`src/rtl/alu_exec_unit.sv`:
```
// EX-stage execute unit: RV32I (+ optional M) ALU decode and datapath with a
// registered result and an iterative radix-2 restoring divider.
module alu_exec_unit #(
    parameter int XLEN     = 32,
    parameter bit ENABLE_M = 1'b1
) (
    input  logic            clk,
    input  logic            reset,
    input  logic            in_valid,
    output logic            in_ready,
    input  logic [1:0]      alu_op,
    input  logic [2:0]      funct3,
    input  logic            funct7_b5,
    input  logic            funct7_b0,
    input  logic [XLEN-1:0] operand_a,
    input  logic [XLEN-1:0] operand_b,
    input  logic            flush,
    output logic            out_valid,
    output logic [XLEN-1:0] result,
    output logic            zero,
    output logic            illegal
);

    localparam int SHW = $clog2(XLEN);
    localparam logic [XLEN-1:0] MOST_NEG = {1'b1, {(XLEN-1){1'b0}}};

    typedef enum logic [1:0] {
        S_IDLE     = 2'd0,
        S_DIV_RUN  = 2'd1,
        S_DIV_DONE = 2'd2
    } state_t;

    typedef enum logic [4:0] {
        OP_ADD, OP_SUB, OP_SLL, OP_SLT, OP_SLTU, OP_XOR, OP_SRL, OP_SRA,
        OP_OR, OP_AND, OP_MUL, OP_MULH, OP_MULHSU, OP_MULHU,
        OP_DIV, OP_DIVU, OP_REM, OP_REMU, OP_ILLEGAL
    } op_t;

    // Handshake: an op is taken on a rising edge where in_valid & in_ready & !flush;
    // in_ready depends only on state; out_valid is a single-cycle pulse per result.

    state_t state, state_next;
    op_t    op;

    logic            accept;
    logic            div_start;
    logic            step_en;
    logic            done_fire;
    logic [XLEN-1:0] alu_res;

    // Divider state
    logic [XLEN-1:0] div_rem;
    logic [XLEN-1:0] div_quo;
    logic [XLEN-1:0] div_dvs;
    logic [SHW-1:0]  div_cnt;
    logic            neg_q;
    logic            neg_r;
    logic            want_rem;

    function automatic op_t decode_base(input logic [2:0] f3, input logic b5, input logic imm);
        op_t o;
        o = OP_ILLEGAL;
        case (f3)
            3'b000: o = (!imm && b5) ? OP_SUB : OP_ADD;
            3'b101: o = b5 ? OP_SRA : OP_SRL;
            default: begin
                if (imm || !b5) begin
                    case (f3)
                        3'b001:  o = OP_SLL;
                        3'b010:  o = OP_SLT;
                        3'b011:  o = OP_SLTU;
                        3'b100:  o = OP_XOR;
                        3'b110:  o = OP_OR;
                        3'b111:  o = OP_AND;
                        default: o = OP_ILLEGAL;
                    endcase
                end
            end
        endcase
        return o;
    endfunction

    function automatic op_t decode_m(input logic [2:0] f3);
        op_t o;
        case (f3)
            3'b000:  o = OP_MUL;
            3'b001:  o = OP_MULH;
            3'b010:  o = OP_MULHSU;
            3'b011:  o = OP_MULHU;
            3'b100:  o = OP_DIV;
            3'b101:  o = OP_DIVU;
            3'b110:  o = OP_REM;
            default: o = OP_REMU;
        endcase
        return o;
    endfunction

    always_comb begin
        op = OP_ILLEGAL;
        case (alu_op)
            2'b00: op = OP_ADD;
            2'b01: op = OP_SUB;
            2'b10: begin
                if (!funct7_b0) begin
                    op = decode_base(funct3, funct7_b5, 1'b0);
                end else if (ENABLE_M) begin
                    op = decode_m(funct3);
                end
            end
            default: op = decode_base(funct3, funct7_b5, 1'b1);
        endcase
    end

    // Single-cycle datapath
    logic [SHW-1:0]    shamt;
    logic [2*XLEN-1:0] ext_a;
    logic [2*XLEN-1:0] ext_b;
    logic [2*XLEN-1:0] prod;
    logic              is_div;
    logic              div_signed;
    logic              is_rem;
    logic              b_zero;
    logic              div_ovf;
    logic [XLEN-1:0]   div_special;
    logic [XLEN-1:0]   mag_a;
    logic [XLEN-1:0]   mag_b;

    always_comb begin
        shamt      = operand_b[SHW-1:0];
        ext_a      = {{XLEN{(op == OP_MULH || op == OP_MULHSU) & operand_a[XLEN-1]}}, operand_a};
        ext_b      = {{XLEN{(op == OP_MULH) & operand_b[XLEN-1]}}, operand_b};
        prod       = ext_a * ext_b;
        is_div     = (op == OP_DIV) || (op == OP_DIVU) || (op == OP_REM) || (op == OP_REMU);
        div_signed = (op == OP_DIV) || (op == OP_REM);
        is_rem     = (op == OP_REM) || (op == OP_REMU);
        b_zero     = (operand_b == '0);
        div_ovf    = div_signed && (operand_a == MOST_NEG) && (operand_b == '1);
        if (b_zero) begin
            div_special = is_rem ? operand_a : '1;
        end else begin
            div_special = is_rem ? '0 : MOST_NEG;
        end
        mag_a = (div_signed && operand_a[XLEN-1]) ? -operand_a : operand_a;
        mag_b = (div_signed && operand_b[XLEN-1]) ? -operand_b : operand_b;

        alu_res = '0;
        case (op)
            OP_ADD:    alu_res = operand_a + operand_b;
            OP_SUB:    alu_res = operand_a - operand_b;
            OP_SLL:    alu_res = operand_a << shamt;
            OP_SLT:    alu_res = {{(XLEN-1){1'b0}}, $signed(operand_a) < $signed(operand_b)};
            OP_SLTU:   alu_res = {{(XLEN-1){1'b0}}, operand_a < operand_b};
            OP_XOR:    alu_res = operand_a ^ operand_b;
            OP_SRL:    alu_res = operand_a >> shamt;
            OP_SRA:    alu_res = $unsigned($signed(operand_a) >>> shamt);
            OP_OR:     alu_res = operand_a | operand_b;
            OP_AND:    alu_res = operand_a & operand_b;
            OP_MUL:    alu_res = prod[XLEN-1:0];
            OP_MULH,
            OP_MULHSU,
            OP_MULHU:  alu_res = prod[2*XLEN-1:XLEN];
            OP_DIV,
            OP_DIVU,
            OP_REM,
            OP_REMU:   alu_res = div_special;
            default:   alu_res = '0;
        endcase
    end

    assign accept    = in_valid && in_ready && !flush;
    assign div_start = accept && is_div && !b_zero && !div_ovf;

    // FSM: state register
    always_ff @(posedge clk) begin
        if (reset) begin
            state <= S_IDLE;
        end else begin
            state <= state_next;
        end
    end

    // FSM: next state
    always_comb begin
        state_next = state;
        case (state)
            S_IDLE:     if (div_start) state_next = S_DIV_RUN;
            S_DIV_RUN: begin
                if (flush) begin
                    state_next = S_IDLE;
                end else if (div_cnt == '0) begin
                    state_next = S_DIV_DONE;
                end
            end
            S_DIV_DONE: state_next = S_IDLE;
            default:    state_next = S_IDLE;
        endcase
    end

    // FSM: outputs
    always_comb begin
        in_ready  = (state == S_IDLE);
        step_en   = (state == S_DIV_RUN) && !flush;
        done_fire = (state == S_DIV_DONE) && !flush;
    end

    // One restoring step: shift next dividend bit into the partial remainder.
    logic [XLEN:0]   shifted;
    logic [XLEN:0]   trial;
    logic [XLEN-1:0] quo_final;
    logic [XLEN-1:0] rem_final;
    logic [XLEN-1:0] div_final;

    always_comb begin
        shifted   = {div_rem, div_quo[XLEN-1]};
        trial     = shifted - {1'b0, div_dvs};
        quo_final = neg_q ? -div_quo : div_quo;
        rem_final = neg_r ? -div_rem : div_rem;
        div_final = want_rem ? rem_final : quo_final;
    end

    always_ff @(posedge clk) begin
        if (reset) begin
            out_valid <= 1'b0;
            result    <= '0;
            zero      <= 1'b0;
            illegal   <= 1'b0;
            div_rem   <= '0;
            div_quo   <= '0;
            div_dvs   <= '0;
            div_cnt   <= '0;
            neg_q     <= 1'b0;
            neg_r     <= 1'b0;
            want_rem  <= 1'b0;
        end else begin
            out_valid <= 1'b0;
            if (accept && !div_start) begin
                result    <= alu_res;
                zero      <= (alu_res == '0);
                illegal   <= (op == OP_ILLEGAL);
                out_valid <= 1'b1;
            end
            if (div_start) begin
                div_rem  <= '0;
                div_quo  <= mag_a;
                div_dvs  <= mag_b;
                div_cnt  <= SHW'(XLEN - 1);
                neg_q    <= div_signed && (operand_a[XLEN-1] ^ operand_b[XLEN-1]);
                neg_r    <= div_signed && operand_a[XLEN-1];
                want_rem <= is_rem;
            end
            if (step_en) begin
                if (!trial[XLEN]) begin
                    div_rem <= trial[XLEN-1:0];
                    div_quo <= {div_quo[XLEN-2:0], 1'b1};
                end else begin
                    div_rem <= shifted[XLEN-1:0];
                    div_quo <= {div_quo[XLEN-2:0], 1'b0};
                end
                div_cnt <= div_cnt - SHW'(1);
            end
            if (done_fire) begin
                result    <= div_final;
                zero      <= (div_final == '0);
                illegal   <= 1'b0;
                out_valid <= 1'b1;
            end
        end
    end

endmodule

```
`config.mk`:
```
export PLATFORM = ihp-sg13g2
export DESIGN_NAME = alu_exec_unit
export DESIGN_NICKNAME = d
export VERILOG_FILES = /design/src/rtl/alu_exec_unit.sv
export SDC_FILE = /design/constraint.sdc
export NUM_CORES = 2
export LEC_CHECK = 0
export BUFFER_PORTS_ARGS = -buffer_cell sg13g2_buf_2
export CAP_MARGIN = 20
export CORE_AREA = 25 25 544 547
export DETAILED_ROUTE_END_ITERATION = 16
export DIE_AREA = 0 0 569 572
export PLACE_DENSITY = 0.68
export REMOVE_ABC_BUFFERS = 1
export SYNTH_ARGS = -nofsm -noshare
export SYNTH_HDL_FRONTEND = slang
export SYNTH_SLANG_ARGS = --single-unit
```
`constraint.sdc`:
```
create_clock -name clk -period 16 [get_ports clk]
set_input_delay 0 -clock clk [delete_from_list [all_inputs] [get_ports clk]]
set_output_delay 0 -clock clk [all_outputs]
set_load 0.005 [all_outputs]
```
## Word level (Yosys, flattened, before mapping)

Index checks and enable logic that the tools add are counted.

| operators by class | value |
|---|---|
| add/subtract/negate cells | 8 |
| multipliers | 1 |
| magnitude comparators | 2 |
| equal/unequal tests | 33 |
| shift-type cells | 3 |
| multiplexer cells | 36 |
| bitwise gates (word level) | 6 |
| reductions and logical operators | 37 |

Operators with widths:

| kind | count |
|---|---|
| $mux 32 | 15 |
| $pmux 32 s13 | 1 |
| $neg 32->32 | 4 |
| $logic_not 32->1 | 3 |
| $eq 32x32->1 const B | 2 |
| $lt 32x32->1 | 2 |
| $mul 33x33->64 | 1 |
| $eq 5x4->1 const B | 8 |
| $pmux 5 s7 | 1 |
| $sub 33x32->33 | 1 |
| $add 32x32->32 | 1 |
| $and 32x32->32 | 1 |
| $or 32x32->32 | 1 |
| $shl 32x5->32 | 1 |
| $shr 32x5->32 | 1 |
| $sshr 32x5->32 | 1 |
| $sub 32x32->32 | 1 |
| $xor 32x32->32 | 1 |
| $pmux 5 s6 | 1 |
| $eq 5x3->1 const B | 4 |
| $mux 5 | 4 |
| $pmux 5 s2 | 2 |
| $eq 5x5->1 const B | 3 |
| $pmux 5 s3 | 1 |
| 26 further kinds | 65 |

| storage, ports and cells | value |
|---|---|
| bits in registers | 141 |

## Depth between registers and ports, before layout

| depth | value |
|---|---|
| depth after elaboration | 17 |
| gate-level depth with buffers | 51 |

## Worst setup path before layout

No wires, ideal clock.

| timing path | value |
|---|---|
| path kind | in2reg |
| start point | in funct7_b5 |
| end point | reg zero |
| setup time | 128 ps |
| arrival | 5059 ps |
| data required time | 15872 ps |
| path slack | 10814 ps |
| stages | 47 |
| path through | buf_16 > nor2b_2 > a221oi_1 > a21o_2 > buf_8 > buf_16 > nor4_1 > mux2_1 > xnor2_1 > mux2_1 > buf_2 > and4_1 > nor4_1 > xor2_1 > a21o_1 > buf_2 > a22oi_1 > buf_2 > [... 11 more ...] > buf_4 > and3_2 > buf_2 > inv_2 > nor2_1 > a221oi_1 > o21ai_1 > buf_4 > and3_2 > o21ai_1 > a221oi_1 > o21ai_1 > and2_2 > a21oi_2 > nand4_1 > a221oi_1 > nand4_1 > o21ai_1 |

| on the way | value |
|---|---|
| word-level cells in the longest chain between the ends | 14 |
| elaborated cells on any way between the ends | 52 |

Ends and longest elaborated chain:

| element | line | text |
|---|---|---|
| start, declared | 13 | `input logic funct7_b5,` |
| $mux 5 or $mux 1 (tied branches) | 67, 64, 65 |  |
| $pmux 5 s2 | 63 | `case (f3)` |
| $mux 5 | 104 | `if (!funct7_b0) begin` |
| $pmux 5 s3 * | 100 | `case (alu_op)` |
| branches (longest 10 deep; another with $mul 33x33->64) | -- |  |
| end signal, assigned | 238 | `zero <= (alu_res == '0);` |
| end signal, assigned | 263 | `zero <= (div_final == '0);` |
| end, declared | 20 | `output logic zero,` |

Mark *: on every way between the ends. The select of a mux whose other input is x is not followed.
A chain may end at the register's enable or synchronous reset.

## Worst setup path in the final report

| timing path | value |
|---|---|
| start point | in operand_a[8] |
| end point | reg zero |

| on the way | value |
|---|---|
| word-level cells in the longest chain between the ends | 8 |
| elaborated cells on any way between the ends | 25 |

Ends and longest elaborated chain:

| element | line | text |
|---|---|---|
| start, declared | 15 | `input logic [XLEN-1:0] operand_a,` |
| branches (longest 8 deep; another with $mul 33x33->64) | -- |  |

Several ways; the timed one is not identified. The select of a mux whose other input is x is not followed.

==> results.md <==
- Final wirelength: 407000 µm
- GR Util All Layers: about 15%
- Post-CTS Resized: 0
- Hold Path End: state[1]
- Share of layout cells above drive strength 1: 2.17%
- Number of hold violations in the final report: 0
- Die ar.: 325000 µm²
- Worst setup path class: input port to register
- Post-synth top area cell: xnor2_1
- Post-layout nets: 13000
- Worst Hold Depth: 5
- Residual DRC: 0
- Sequential fraction of the synthesis area: 4.78%
- Critical path's slowest cell: o21ai_1
- CTS buffer count: 49
- Reg2reg end: div_rem[5]
- Grt total ovfl: 0
- Slew headroom: 55.7%
- Finished Cell Area: 136000 µm²
- IO Pins: ~110
- Metal3 WL: about 170000 µm
- DP HPWL: 351000 µm
- First-pass GRT wire length: 590000 µm
- Largest net degree at the start of global routing: 17
- CTS tree: done
- Top_reg_cell synth: dfrbpq_1
- Drt wl/cell: 31.5 µm
- H-tree depth: 5
- YS warnings: 1
- Worst Path Max Fanout: 8
- Root Buffer: buf_16
- Worst R2R Path Depth: 38
- Die Wd: between 500 and 600 µm
- # Taps: 0
- Area post-placement: between 100000 and 150000 µm²
- Max clock buf depth: 3
- Post-synthesis register bit count: 141
- Fin crit share: 46.4%
- Final slew viol count: 0
- Critical Path RT: 16.17 ns
- Worst Tran Pin Value: 1.11 ns
- Vias in the first global route: ~82000
- Drt first pass iters: 5
- Antenna Violating Nets Remaining: 0
- Startpoint of the worst hold path: flush
- Clock Sinks: 141
- Clock latency on the worst-skew pair: 0.30 ns
- FP Rows: ~140
- Setup violators final: 0
- Wl on Metal2: 173000 µm
- Final GP Congestion: 0.684
- Clk_skew: 0.0241 ns
- Most frequent CP cell: o21ai_1
- Average vias per placed instance: 7.02
- Achievable frequency: 135 MHz
- Worst path bufs/invs: 6
- CP Capture Type: register
- Main area contributors after synthesis: xnor2_1, nand2_1, o21ai_1
- Worst path max stage delay: 0.42 ns
- Launching point of the worst reg2reg path: div_quo[31]
- Placeable core area: roughly 270000 µm²
- Setup TNS: 0 ns
- Syn_area_per_cell: 10.8 µm²
- Buffers on Ports: 110
- Starting density of the core: between 50% and 60%
- Metal4 routed WL: around 55000 µm
- Die Height: 572 µm
- Post-Syn Area: 145000 µm²
- Crit-path leading delay family: compound AO/OA/AOI/OAI gates
- Failing checks: fanout limit
- RSZ-0062 raised after global routing: no
- Cell count after synthesis: 13400
- Minimum clock period after layout: ~7.4 ns
- Initial drt markers: 8353
- Area share of the largest cell type after synthesis: ~18%
- Hold crit path type: input port to register
- Reg2Reg Setup Slack: between 10 and 15 ns
- Antenna violations before repair: 1
- DR vias: 90700
- Unique masters post-synth: 45
- Max-cap violations: 0
- Worst-path clk slew: 0.02 ns
- Max-fanout violation count: 1
- Area grow syn2layout: -5.71%
- Startpoint Class: input port
- CP Data Arrival Time: 7.59 ns
- Status: complete, but fails checks
## registers in the layout (all words and copies together), names as in the netlist
name and flops:
div_rem 32, div_cnt 5, result 32, out_valid 1, neg_r 1, neg_q 1, want_rem 1, state 2
div_dvs 32, zero 1, illegal 1, div_quo 32
## cells by family (layout without fill, tap and decap cells)
group                  count (synthesis)  in the layout  share of synthesized area (%)
other                                  1            143                        0.00502
AO/OA/AOI/OAI                       3131           3131                           21.7
flip-flops                           141            141                           4.78
buffers and inverters               2037           1398                           14.5
multiplexers                         214            214                           2.78
AND/OR/NAND/NOR                     5505           5505                           32.1
XOR/XNOR                            2399           2399                           24.1
## cells in the mapped netlist, types with 9 or more instances
cell / n
nand2_1: 2137
xnor2_1: 1760
o21ai_1: 1374
buf_1: 1032
nor2_1: 959
a21oi_1: 871
xor2_1: 639
and2_1: 389
a22oi_1: 340
nand2b_1: 318
or2_1: 304
a21o_1: 300
buf_2: 300
inv_1: 284
nand3_1: 275
nand4_1: 267
buf_8: 225
nor3_1: 224
a221oi_1: 219
nor2b_1: 208
mux2_1: 205
buf_4: 152
dfrbpq_1: 141
or3_1: 83
and3_1: 73
nor4_1: 62
and4_1: 55
nand3b_1: 50
nand2_2: 40
buf_16: 36
a21oi_2: 26
or4_1: 17
nor4_2: 15
nor2_2: 9
## timing repair
| action | 4_1_cts | 5_1_grt |
|---|---|---|
| hold buffers | 1 | 0 |
| setup buffers | 0 | 0 |
| endpoints found under the hold margin | 3 | 0 |
## final cells by class
| cell class | instances | area, µm² |
|---|---|---|
| multi-input combinational | 11200 | 117000 |
| fill | 17000 | 132000 |
| clock buffer | 49 | 2220 |
| inverter | 292 | 1610 |
| antenna | 2 | 10.9 |
| sequential | 141 | 6910 |
| timing repair buffer | 1044 | 7790 |
| tie | 141 | 1020 |
| clock inverter | 13 | 70.8 |
## per-stage QoR
stage	setup slack [ns]	util [%]	hold WS [ns]	std cells
finish	8.58	50.8	0.191	12900
floorplan	8.04	-	0.0527	11800
global placement	8.68	49.9	0.230	12900
CTS	8.74	50.8	0.155	12900
detailed placement	8.48	49.9	0.227	12900
global route	8.03	50.8	0.169	12900
## worst max path at each step
stage                 start   end  slack (ns)  depth (start not counted)
6_report       operand_a[8]  zero        8.58                         40
5_1_grt        operand_b[5]  zero        8.03                         43
4_1_cts        operand_a[8]  zero        8.74                         41
3_5_place_dp   operand_a[8]  zero        8.48                         41
3_3_place_gp   operand_b[5]  zero        8.68                         43
2_1_floorplan     funct7_b5  zero        8.04                         26
## worst min-delay path: cells and delay by family
| family | cells | cell delay (ns) |
|---|---|---|
| buffers and inverters | 1 | 0.07 |
| and+or+nand+nor | 4 | 0.38 |
## cells in the final DEF, fill, tap and decap left out, drive strengths merged
cell type,instances
inv,305
or3,83
xor2,639
dlygate4sd3,1
and4,55
nor2b,209
mux2,207
a22oi,340
nand3b,50
xnor2,1760
nor2,968
o21ai,1374
tiehi,141
antennanp,2
nand4,267
or4,17
mux4,7
nor4,77
and2,390
buf,1092
dfrbpq,141
a221oi,219
nand2b,320
nand3,275
nor3,232
nand2,2177
or2,304
a21oi,897
and3,81
a21o,301
## per-layer routing
| metal | GRT usage, % | part of all wire (%) | up-vias |
|---|---|---|---|
| Metal5 | 0.882 | 2.0 | - |
| Metal4 | 3.17 | 14 | 327 |
| Metal3 | 23.3 | 42 | 5764 |
| Metal2 | 34.7 | 43 | 41400 |
| Metal1 | - | - | 43200 |
Power is left out: the tool's default activity adds up to more than one toggle a clock period on the data nets, which glitch-free logic cannot reach.
